## config.mk

```make
export PLATFORM = ihp-sg13g2
export DESIGN_NAME = entry_buffer
export DESIGN_NICKNAME = d
export VERILOG_FILES = /design/src/rtl/lock_pkg.sv /design/src/rtl/entry_buffer.sv
export SDC_FILE = /design/constraint.sdc
export NUM_CORES = 1
export LEC_CHECK = 0
export BUFFER_PORTS_ARGS = -buffer_cell sg13g2_buf_2
export CAP_MARGIN = 10
export CORE_MARGIN = 20
export CORE_UTILIZATION = 52
export CTS_BUF_LIST = sg13g2_buf_4 sg13g2_buf_8
export CTS_CLUSTER_DIAMETER = 200
export DETAILED_ROUTE_END_ITERATION = 6
export PLACE_DENSITY = 0.79
export SETUP_SLACK_MARGIN = 0.1
export SLEW_MARGIN = 20
export SYNTH_ARGS = -nofsm -noshare
export SYNTH_HDL_FRONTEND = slang
export SYNTH_SLANG_ARGS = --single-unit
```

## constraint.sdc

```tcl
create_clock -name clk -period 0.9 [get_ports clk]
set_input_delay 0.09 -clock clk [delete_from_list [all_inputs] [get_ports clk]]
set_output_delay 0.09 -clock clk [all_outputs]
set_load 0.02 [all_outputs]
```

## src/rtl/lock_pkg.sv

```systemverilog
// Shared definitions for the six-digit keypad lock: key codes, FSM states and
// the default passcode length.
package lock_pkg;

    localparam int LOCK_DIGITS = 6;

    localparam logic [3:0] KEY_BKSP = 4'hA;
    localparam logic [3:0] KEY_OK   = 4'hB;
    localparam logic [3:0] KEY_LOCK = 4'hC;
    localparam logic [3:0] KEY_CHG  = 4'hD;

    typedef enum logic [1:0] {
        ENTRY    = 2'd0,
        UNLOCKED = 2'd1,
        SET_PW   = 2'd2,
        ALARM    = 2'd3
    } state_e;

endpackage

```

## src/rtl/entry_buffer.sv

```systemverilog
// BCD entry shift register with digit counter; newest digit lands in the low
// nibble, backspace drops it again. clear wins over push, push over pop.
module entry_buffer
    import lock_pkg::*;
#(
    parameter int DIGITS = LOCK_DIGITS
) (
    input  logic                           clk,
    input  logic                           rst_n,
    input  logic                           push,
    input  logic [3:0]                     digit,
    input  logic                           pop,
    input  logic                           clear,
    output logic [4*DIGITS-1:0]            buffer,
    output logic [$clog2(DIGITS+1)-1:0]    count,
    output logic                           full
);

    localparam int CW = $clog2(DIGITS + 1);
    localparam logic [CW-1:0] CNT_MAX = CW'(DIGITS);

    assign full = (count == CNT_MAX);

    always_ff @(posedge clk) begin
        if (!rst_n) begin
            buffer <= '0;
            count  <= '0;
        end else if (clear) begin
            buffer <= '0;
            count  <= '0;
        end else if (push && !full) begin
            buffer <= {buffer[4*DIGITS-5:0], digit};
            count  <= count + CW'(1);
        end else if (pop && (count != '0)) begin
            buffer <= buffer >> 4;
            count  <= count - CW'(1);
        end
    end

endmodule

```

# Word-level counts from Yosys, hierarchy flattened
# Cells that the tools add are included.
[classes]
n_addsub = 2
bitwise = 1
n_eq_ne = 1
muxes = 4
n_reduce_logical = 6
[ops]
columns = ["cell", "n"]
rows = [
  ["24-bit two-way mux", 2],
  ["3-bit two-way mux", 2],
  ["3-bit by 1-bit adder with 3-bit output (second input constant)", 1],
  ["3-bit equality test (second input constant)", 1],
  ["3-bit nonzero test", 1],
  ["3-bit by 1-bit subtractor with 3-bit output (second input constant)", 1],
  ["1-bit logical AND", 2],
  ["2-bit nonzero test", 1],
  ["2-bit OR reduction", 1],
  ["1-bit logical NOT", 1],
  ["1-bit NOT", 1],
]
[totals]
regBits = 27
elab_cells = 16
in_bits = 9
out_inout_bits = 28

# Longest topological paths before layout
# Gate-level depths: netlist (run 1).
[depth]
ltp_word = 4
depth_mapped = 7
ltp_nobuf = 4

# Least setup slack after synthesis (run 1)
# OpenSTA, ideal clock, no wires.
[synth_path]
path_kind = "register -> register"
start = "register count[1]"
end = "register buffer[11]"
t_required_ns = 0.777
synth_period_minus_slack_ns = 0.987
setup_ns = 0.123
path_stages_with_launch = 8
n_path_buf = 3
arrival_ns = 0.864
slack_ns = -0.087
cell_sequence = "dfrbpq_1 > buf_8 > nand3b_1 > and2_1 > buf_4 > buf_16 > a21oi_2 > a21oi_2"
[synth_via]
elab_chain_len = 4
elab_cells_between_ends = 7
classes_between = "eq/ne: 1; mux: 1; reduce/logical: 5"
[synth_lines]
columns = ["element", "line_no", "text"]
rows = [
  ["from (decl)", "entry_buffer.sv:15", "output logic [$clog2(DIGITS+1)-1:0] count,"],
  ["from (signal assigned)", "entry_buffer.sv:33", "count <= count + CW'(1);"],
  ["from (signal assigned)", "entry_buffer.sv:36", "count <= count - CW'(1);"],
  ["3-bit equality test", "entry_buffer.sv:22", "assign full = (count == CNT_MAX);"],
  ["1-bit logical NOT", "entry_buffer.sv:31", "end else if (push && !full) begin"],
  ["1-bit logical AND", "entry_buffer.sv:31", ""],
  ["24-bit two-way mux or 2-bit nonzero test (tied branches)", "n/a", ""],
  ["to (signal assigned)", "entry_buffer.sv:32", "buffer <= {buffer[4*DIGITS-5:0], digit};"],
  ["to (signal assigned)", "entry_buffer.sv:35", "buffer <= buffer >> 4;"],
  ["to (decl)", "entry_buffer.sv:14", "output logic [4*DIGITS-1:0] buffer,"],
]
# Several ways; a longest one is shown, not always the timed one.
# A chain may end at the register's enable or synchronous reset.

# Worst setup path after layout (run 1)
[layout_path]
start = "register count[1]"
end = "register buffer[21]"
# Same word-level chain as after synthesis.

==> flow_summary.toml, run 1 <==
[status]
status = "complete, but fails checks"
violations = "negative setup slack"

[floorplanning]
die_h_um = 117.6
fp-row-count = 19
coreArea_um2 = 5550
ios = 37
die_w_um = 117.6
die_area_um2 = 13830
nWellTaps = 0
floorplan.initialDensity_pct = 56.39

[power]
ir_worst_vdd_mv = 9.155
power_density_nw_per_um2 = 621.6
p_int_w = 0.002027
pwr-share-seq_pct = 67.9
leakagePower_nw = 120.2
p_switching_w = 0.0004723
p_clk_share_pct = 18.6
comb_power_share_pct = 13.6
switching_share_pct = 18.90

[setup_path]
path_max_fanout = 8
crit_start = "count[1]"
crit_path_end_kind = "flop"
crit_path_start_kind = "flop"
path_class = "flop to flop"
worstPathArrival_ns = 1.08
required_ns = 0.98
rr_startpoint = "count[1]"

[global_route]
grt_antenna_before_repair = 0
grt_pass1_vias = 1582
grt_pass1_wl_um = 10030
grt_max_degree = 9
grt_remaining_overflow = 0
grt_util_all_layers_pct = 6.377

[sta]
finalSetupViolCount = 25
hold_slack_ns = 0.09180
drv_fanout = 0
clock_skew_ns = 0.002338
slew_violations = 0
setup_ws_ns = -0.09890
hold_viol = 0
rsz0062_at_grt = "yes"
relSlewSlack_pct = 93.14
worst_pin_slew_ns = 0.1719
post-route-period-util_pct = 111.0
min_period_ns = 0.9989
clock.fmax_mhz = 1001

[clock_network]
cts_sinks = 27
htree_levels = 2
numCtsBuffers = 5
cts.clk_slew.worst_paths_ns = 0.05
clk_path_buf_depth = 2
root_buffer = "buf_4"
clk_latency_ns = 0.20
cts_tree = "built"

[yosys]
yosysTopAreaCell = "dfrbpq_1"
synthTopCellsByArea = "dfrbpq_1 42%, o21ai_1 9.0%, a21oi_2 7.4%"
ys_ff_latch = 27
ys_seq_area_share_pct = 42.26
ys_types = 26
synth_flop_cell = "dfrbpq_1"
synth_commonest_cells = "31 x o21ai_1, 27 x dfrbpq_1, 22 x a21oi_1"
syn_avg_cell_area_um2 = 15.97
yosysWarnings = 1
synthDominantCellAreaShare_pct = 42.26
post-synth-top-count-cell = "o21ai_1"
syn_inst = 196
syn_area_um2 = 3130

[placement]
hpwl_um = 4799
io_buffers = 36
dp.cells = 278
place.gp.congestion = 0.4877

[hold_path]
min_from = "digit[1]"
hold_class = "primary input to flop"

[route]
drt_iter0_markers = 91
drtPass1Iterations = 4
routed_wl_um = 6572
drc = 0
vias = 1653
vias_per_cell = 5.622
wl_per_cell_um = 22.35
ant_nets = 0

[layout]
final_layout_size_suffix_gt1_share_pct = 36.73
stdcell_count = 294
finalNetCount = 304
syn_to_final_growth_pct = 28.46
antenna_cells = 0

[job]
cap_viol_max_count = 0
## per-stage QoR
step / cell area, um2 / utilization, % / setup TNS [ns] / worst slack [ns] / total power, W
6_report: 4021 / 72.44 / -1.153 / -0.09890 / 0.002499
5_1_grt: 4021 / 72.44 / -2.174 / -0.1426 / 0.002577
2_1_floorplan: 3333 / - / -0.3846 / -0.03086 / 0.001934
3_5_place_dp: 3756 / 67.67 / -0.2239 / -0.02605 / 0.002029
3_3_place_gp: 3756 / 67.67 / -0.1600 / -0.02423 / 0.002024
4_1_cts: 3899 / 70.25 / -0.4699 / -0.05103 / 0.002487
## kinds of logic (layout without fill, tap and decap cells)
| kind of cell | count (synthesis) | after routing | synth area share (%) |
|---|---|---|---|
| AO/OA/AOI/OAI | 80 | 80 | 27.88 |
| XOR/XNOR | 1 | 1 | 0.4638 |
| buffers and inverters | 21 | 93 | 9.391 |
| flip-flops | 27 | 27 | 42.26 |
| other | 1 | 27 | 0.2319 |
| AND/OR/NAND/NOR | 66 | 66 | 19.77 |
## power groups by stage
stage	Combinational, W	Sequential [W]	Clock [W]
finish	0.000339	0.00170	0.000464
global route	0.000370	0.00170	0.000508
CTS	0.000318	0.00170	0.000474
detailed placement	0.000310	0.00172	0
global placement	0.000307	0.00172	0
floorplan	0.000201	0.00173	0
## worst max-delay path: stages (launching register included)
cell,delay (ns)
dfrbpq_2,0.20
or3_1,0.20
buf_4,0.11
nand2_2,0.09
buf_1,0.10
nand3_1,0.08
a21oi_1,0.09
## area by class of cell
cell class / count / area (um2)
multi-input cells: 147 / 1528
clock inverters: 1 / 5.443
flip-flops and latches: 27 / 1328
repair buffers: 85 / 878.2
clock buffers: 5 / 72.58
tie cells: 27 / 196.0
fillers: 276 / 1530
inverters: 2 / 12.70
## placed cells by master, fill, tap and decap left out
master,count
a21oi_2,19
nor2_1,2
dfrbpq_2,3
nor2b_1,19
inv_2,1
buf_8,8
nor4_1,1
buf_2,52
and2_1,11
or2_1,1
tiehi,27
and4_1,1
a21oi_1,19
xnor2_1,1
and2_2,1
o21ai_1,31
buf_4,10
buf_1,20
nand2b_1,2
a221oi_1,11
nand2_2,12
nor2_2,1
inv_1,2
nand3b_1,1
or3_1,1
dfrbpq_1,24
nor2b_2,1
nand3_1,4
nand2_1,8
## sequential cells by signal, summed over array words and instances, names as in the netlist
register  flops
buffer       24
count         3
## routing by layer
layer / part of all wire (%) / global-route usage, % / wire length, um / up-vias
Metal1: - / - / - / 881
Metal3: 41 / 9.433 / 2727 / 42
Metal5: 0 / 0 / 0 / -
Metal4: 3.2 / 0 / 212 / 0
Metal2: 55 / 17.05 / 3632 / 730
## worst paths after layout
check                                  end  slack (ns)  cells past startpoint
worst min register to register   buffer[3]        0.31                      2
worst max-delay path            buffer[21]        -0.1                      6
worst min-delay path             buffer[1]        0.09                      3
worst max register to register  buffer[21]        -0.1                      6
## repair_timing
action / in CTS / in global routing
endpoints found under the hold margin: 0 / 0
gates cloned: 0 / 0
setup endpoints to repair: 28 / 28
pin swaps: 9 / 10
setup buffers: 1 / 9
hold buffers: 0 / 0
resized for setup: 13 / 10
No activity file was read; power rests on OpenSTA's default activity.
==> run 2: changes to the inputs <==
--- a/config.mk
+++ b/config.mk
@@ -9,9 +9,8 @@
 export CAP_MARGIN = 10
 export CORE_MARGIN = 20
-export CORE_UTILIZATION = 52
-export CTS_BUF_LIST = sg13g2_buf_4 sg13g2_buf_8
+export CORE_UTILIZATION = 60
 export CTS_CLUSTER_DIAMETER = 200
 export DETAILED_ROUTE_END_ITERATION = 6
-export PLACE_DENSITY = 0.79
+export PLACE_DENSITY = 0.87
 export SETUP_SLACK_MARGIN = 0.1
 export SLEW_MARGIN = 20
==> constraint.sdc (replaced) <==
create_clock -name clk -period 1.2 [get_ports clk]
set_input_delay 0.3 -clock clk [delete_from_list [all_inputs] [get_ports clk]]
set_output_delay 0.3 -clock clk [all_outputs]
set_load 0.02 [all_outputs]
==> run 2 against run 1 <==
The run now ends clean. Combinational power fell by 36%. Clock skew up 0.0042 ns. Sequential power down 25%. Total power is 26% lower. Count of clock-buffer cells in the layout unchanged. Non-clock buffer count decreased by 17. Wire length shrank 7.1%. Critical path depth decreased by 3. Design area is 7.8% lower. Global-route usage grew 0.76 points. Largest power group unchanged. Worst hold slack gained 0.22 ns. Clock power down 24%.
==> flow_summary.toml, run 2 (same netlist as run 1, synthesis figures left out) <==
[status]
status = "finished, final reports clean"

[clock_network]
htree_levels = 2
cts_sinks = 27
clk_path_buf_depth = 2
root_buffer = "buf_4"
cts.clk_slew.worst_paths_ns = 0.05
numCtsBuffers = 5
ctsHoldBuffers = 0
cts_tree = "built"
clk_latency_ns = 0.20

[power]
p_switching_w = 0.0003484
comb_power_share_pct = 11.8
switching_share_pct = 18.91
p_clk_share_pct = 19.1
pwr-share-seq_pct = 69.1
ir_worst_vdd_mv = 4.534
leakagePower_nw = 94.47
p_int_w = 0.001494
power_density_nw_per_um2 = 496.8

[layout]
final_layout_size_suffix_gt1_share_pct = 29.60
finalNetCount = 287
top_regs = "buffer: 24 flops, count: 3 flops"
layout_common_cells = "40 x buf_2, 31 x o21ai_1, 27 x tiehi"
fin_util_pct = 75.70
largest_register_ff_count = 24
stdcell_count = 277
num-fill-cells = 237
syn_to_final_growth_pct = 18.49
antenna_cells = 0
top_register = "buffer"
final_common_cell = "buf_2"

[hold_path]
min_path_cells = 3
min_from = "digit[0]"
hold_end = "buffer[0]"
hold_class = "primary input to flop"

[route]
vias_per_cell = 5.542
drtPass1Iterations = 4
drt_iter0_markers = 125
vias = 1535
routed_wl_um = 6106
wl_per_cell_um = 22.04
ant_nets = 0
drc = 0

[sta]
finalSetupTns_ns = 0
min_period_ns = 1.036
slew_violations = 0
relSlewSlack_pct = 92.76
post-route-period-util_pct = 86.36
hold_viol = 0
drv_fanout = 0
worst_pin_slew_ns = 0.1816
rsz0062_at_grt = "no"
clock.fmax_mhz = 965.0
finalSetupViolCount = 0
clock_skew_ns = 0.006560

[placement]
dp.cells = 270
io_buffers = 36
hpwl_um = 4821
place.gp.congestion = 0.5021

[setup_path]
path_class = "flop to output pin"
worstPathArrival_ns = 0.74
crit_path_end_kind = "output pin"
critical_path.max_stage_delay_ns = 0.23
r2r_end = "buffer[6]"
path_max_fanout = 6
reg2reg_slack_ns = 0.18
crit_path_start_kind = "flop"
worst-r2r-cell-count = 5
crit_path_cell_trace = "nand3b_1 > inv_1 > buf_2"
crit_slowest_cell = "dfrbpq_2"
rr_startpoint = "count[1]"
required_ns = 0.90

[global_route]
grt_antenna_before_repair = 0
grt_util_all_layers_pct = 7.136
grt_max_degree = 9
grt_pass1_wl_um = 9856
grt_pass1_vias = 1530
grt_remaining_overflow = 0

[floorplanning]
coreArea_um2 = 4899
nWellTaps = 0
floorplan.initialDensity_pct = 63.89
ios = 37
die_area_um2 = 12590
die_h_um = 112.2
fp-row-count = 18
die_w_um = 112.2

[job]
cap_viol_max_count = 0
run 2: what timing repair did:
item | 4_1_cts | 5_1_grt
pin swaps | 1 | 0
endpoints found under the setup margin | 1 | 18
setup buffers | 1 | 0
endpoints found under the hold margin | 0 | 0
resized for setup | 0 | 9
run 2: worst max path at each step:
stage               depth (start not counted)      from  slack, ns    endpoint
global placement                            6      push       0.15    count[2]
global route                                3  count[1]       0.11        full
CTS                                         3  count[1]       0.11        full
finish                                      3  count[1]       0.16        full
detailed placement                          6      push       0.13    count[2]
floorplan                                   7  count[1]       0.21  buffer[11]
run 2: worst max-delay path, delay by kind of cell, from the launching register on:
kind / cells / cell delay [ns]
and+or+nand+nor: 1 / 0.15
DFF: 1 / 0.23
buffers and inverters: 2 / 0.16
run 2: routing by layer:
layer   track usage (%)  wire, um
Metal3            9.560      2441
Metal5                0         0
Metal4          0.03890       178
Metal2            20.42      3486
run 2: metrics by stage:
stage	setup WS, ns	area, um2	hold WS [ns]	power [W]
finish	0.1637	3709	0.3090	0.001842
global route	0.1114	3709	0.3074	0.001902
CTS	0.1079	3685	0.3040	0.001846
detailed placement	0.1335	3600	0.3013	0.001502
global placement	0.1500	3600	0.2984	0.001497
floorplan	0.2131	3319	0.3381	0.001448
run 2: layout make-up:
type                    instances  area (um2)  area share, %
repair buffers                 68       580.6          15.66
inverters                       2       10.89         0.2935
tie cells                      27       196.0          5.284
flip-flops and latches         27        1328          35.81
clock buffers                   5       72.58          1.957
clock inverters                 1       5.443         0.1468
multi-input cells             147        1515          40.85
run 2: power by group through the flow:
stage	logic (W)	registers (W)	clock network [W]
3_3_place_gp	0.000209	0.00129	0
4_1_cts	0.000214	0.00127	0.000360
5_1_grt	0.000240	0.00127	0.000388
2_1_floorplan	0.000149	0.00130	0
6_report	0.000218	0.00127	0.000352
3_5_place_dp	0.000213	0.00129	0
==> run 3: changes to the inputs <==
CORE_ASPECT_RATIO = 0.5   (was not set)
CORE_MARGIN = 25   (was 20)
CORE_UTILIZATION = 35   (was 60)
PLACE_DENSITY = not set   (was 0.87)
==> run 3 against run 2 <==
Clock power is essentially flat. Worst setup slack got worse by 0.028 ns. First-iteration DRC count decreased by 54%. Sequential power barely moved. Clock skew decreased by 0.0029 ns. Via count up 2.8%. Flip-flop and latch count unchanged. Combinational power about the same. Design area fell by 0.24%. Register-to-register slack about the same. Utilization down 32 points. Largest power group unchanged.
==> flow_summary.toml, run 3 (same netlist as run 1, synthesis figures left out) <==
[status]
status = "finished, final reports clean"

[hold_path]
hold_end = "buffer[3]"
min_path_cells = 2
hold_class = "flop to flop"
min_from = "buffer[3]"

[clock_network]
root_buffer = "buf_4"
cts_tree = "built"
cts_sinks = 27
clk_path_buf_depth = 2
numCtsBuffers = 5
cts.clk_slew.worst_paths_ns = 0.05
clk_latency_ns = 0.20
htree_levels = 2

[sta]
rsz0062_at_grt = "yes"
hold_viol = 0
worst_pin_slew_ns = 0.2744
slew_violations = 0
post-route-period-util_pct = 88.71
min_period_ns = 1.064
drv_fanout = 0
finalSetupViolCount = 0
relSlewSlack_pct = 89.06
clock.fmax_mhz = 939.4
finalSetupTns_ns = 0
setup_ws_ns = 0.1355
clock_skew_ns = 0.003643

[power]
power_density_nw_per_um2 = 499.2
leakagePower_nw = 316.1
ir_worst_vdd_mv = 3.924

[floorplanning]
ios = 37
nWellTaps = 0
fp-row-count = 17
floorplan.initialDensity_pct = 36.63
die_w_um = 183.7
die_h_um = 116.9
die_area_um2 = 21470
coreArea_um2 = 8544

[setup_path]
reg2reg_slack_ns = 0.17
path_max_fanout = 6
rr_startpoint = "count[0]"
worstPathArrival_ns = 0.76
crit_path_start_kind = "flop"
worst-r2r-cell-count = 6
r2r_end = "buffer[19]"
required_ns = 0.90
path_class = "flop to output pin"
crit_path_end_kind = "output pin"

[route]
wl_per_cell_um = 24.10
vias = 1578
drt_iter0_markers = 58
routed_wl_um = 6628
drc = 0
ant_nets = 0
drtPass1Iterations = 4
vias_per_cell = 5.738

[layout]
seq_area_um2 = 1328
syn_to_final_growth_pct = 18.20
final_layout_size_suffix_gt1_share_pct = 29.82
top_register = "buffer"
layout_common_cells = "43 x buf_2, 31 x o21ai_1, 27 x tiehi"
stdcell_count = 275
final_common_cell = "buf_2"
largest_register_ff_count = 24
finalNetCount = 285
multi_input_area_um2 = 1506
top_regs = "buffer: 24 flops, count: 3 flops"
num-fill-cells = 553
antenna_cells = 0

[job]
cap_viol_max_count = 0

[global_route]
grt_remaining_overflow = 0
grt_pass1_vias = 1625
grt_antenna_before_repair = 0
grt_util_all_layers_pct = 4.234
grt_pass1_wl_um = 10550
grt_max_degree = 9

[placement]
hpwl_um = 5217
io_buffers = 36
place.gp.congestion = 0.4735
dp.cells = 268
post-place-ws_ns = 0.08457
## run 3: cell count changes in the layout (fill, tap and decap cells not counted), sizes merged
cell | before | now
buf | 73 | 71
## run 3: worst max path at each step
stage	cells past startpoint	slack, ns	to	startpoint
2_1_floorplan	7	0.21	buffer[11]	count[1]
3_3_place_gp	5	0.07	buffer[9]	rst_n
3_5_place_dp	5	0.08	buffer[9]	rst_n
4_1_cts	3	0.12	full	count[0]
5_1_grt	3	0.08	full	count[0]
6_report	3	0.14	full	count[0]
## run 3: stage by stage
step | util [%] | area, um2 | power [W] | hold WS [ns]
2_1_floorplan | - | 3319 | 0.001448 | 0.3381
4_1_cts | 43.17 | 3689 | 0.001865 | 0.2967
6_report | 43.30 | 3700 | 0.001847 | 0.3087
3_3_place_gp | 42.20 | 3605 | 0.001504 | 0.2922
3_5_place_dp | 42.20 | 3605 | 0.001508 | 0.3011
5_1_grt | 43.30 | 3700 | 0.001926 | 0.3025
## run 3: worst max-delay path: stages (launching register included)
cell and delay, ns:
dfrbpq_2 0.21, nand3b_1 0.19, inv_1 0.06, buf_2 0.10
## run 3: final cells by class
| class | instances | area share [%] |
|---|---|---|
| Multi-Input combinational cell | 147 | 40.71 |
| Sequential cell | 27 | 35.90 |
| Timing Repair Buffer | 66 | 15.69 |
| Tie cell | 27 | 5.297 |
| Clock buffer | 5 | 1.962 |
| Inverter | 2 | 0.2943 |
| Clock inverter | 1 | 0.1471 |
## run 3: per-layer routing
metal,up-vias,wire length (um),track usage (%)
Metal1,842,-,-
Metal2,701,3617,10.61
Metal3,35,2884,6.718
Metal4,0,125,0.04151
Metal5,-,0,0
## run 3: power breakdown
part | internal (W) | switching (W) | total [W]
Sequential | 0.00125 | 0.0000240 | 0.00127
Clock | 0.000157 | 0.000195 | 0.000352
Combinational | 0.0000889 | 0.000132 | 0.000221
Total | 0.00150 | 0.000351 | 0.00185
## run 3: what timing repair did
| item | in CTS | in global routing |
|---|---|---|
| endpoints found under the setup margin | 1 | 8 |
| pin swaps | 1 | 0 |
| setup buffers | 0 | 1 |
| resized for setup | 3 | 2 |
| hold buffers | 0 | 0 |
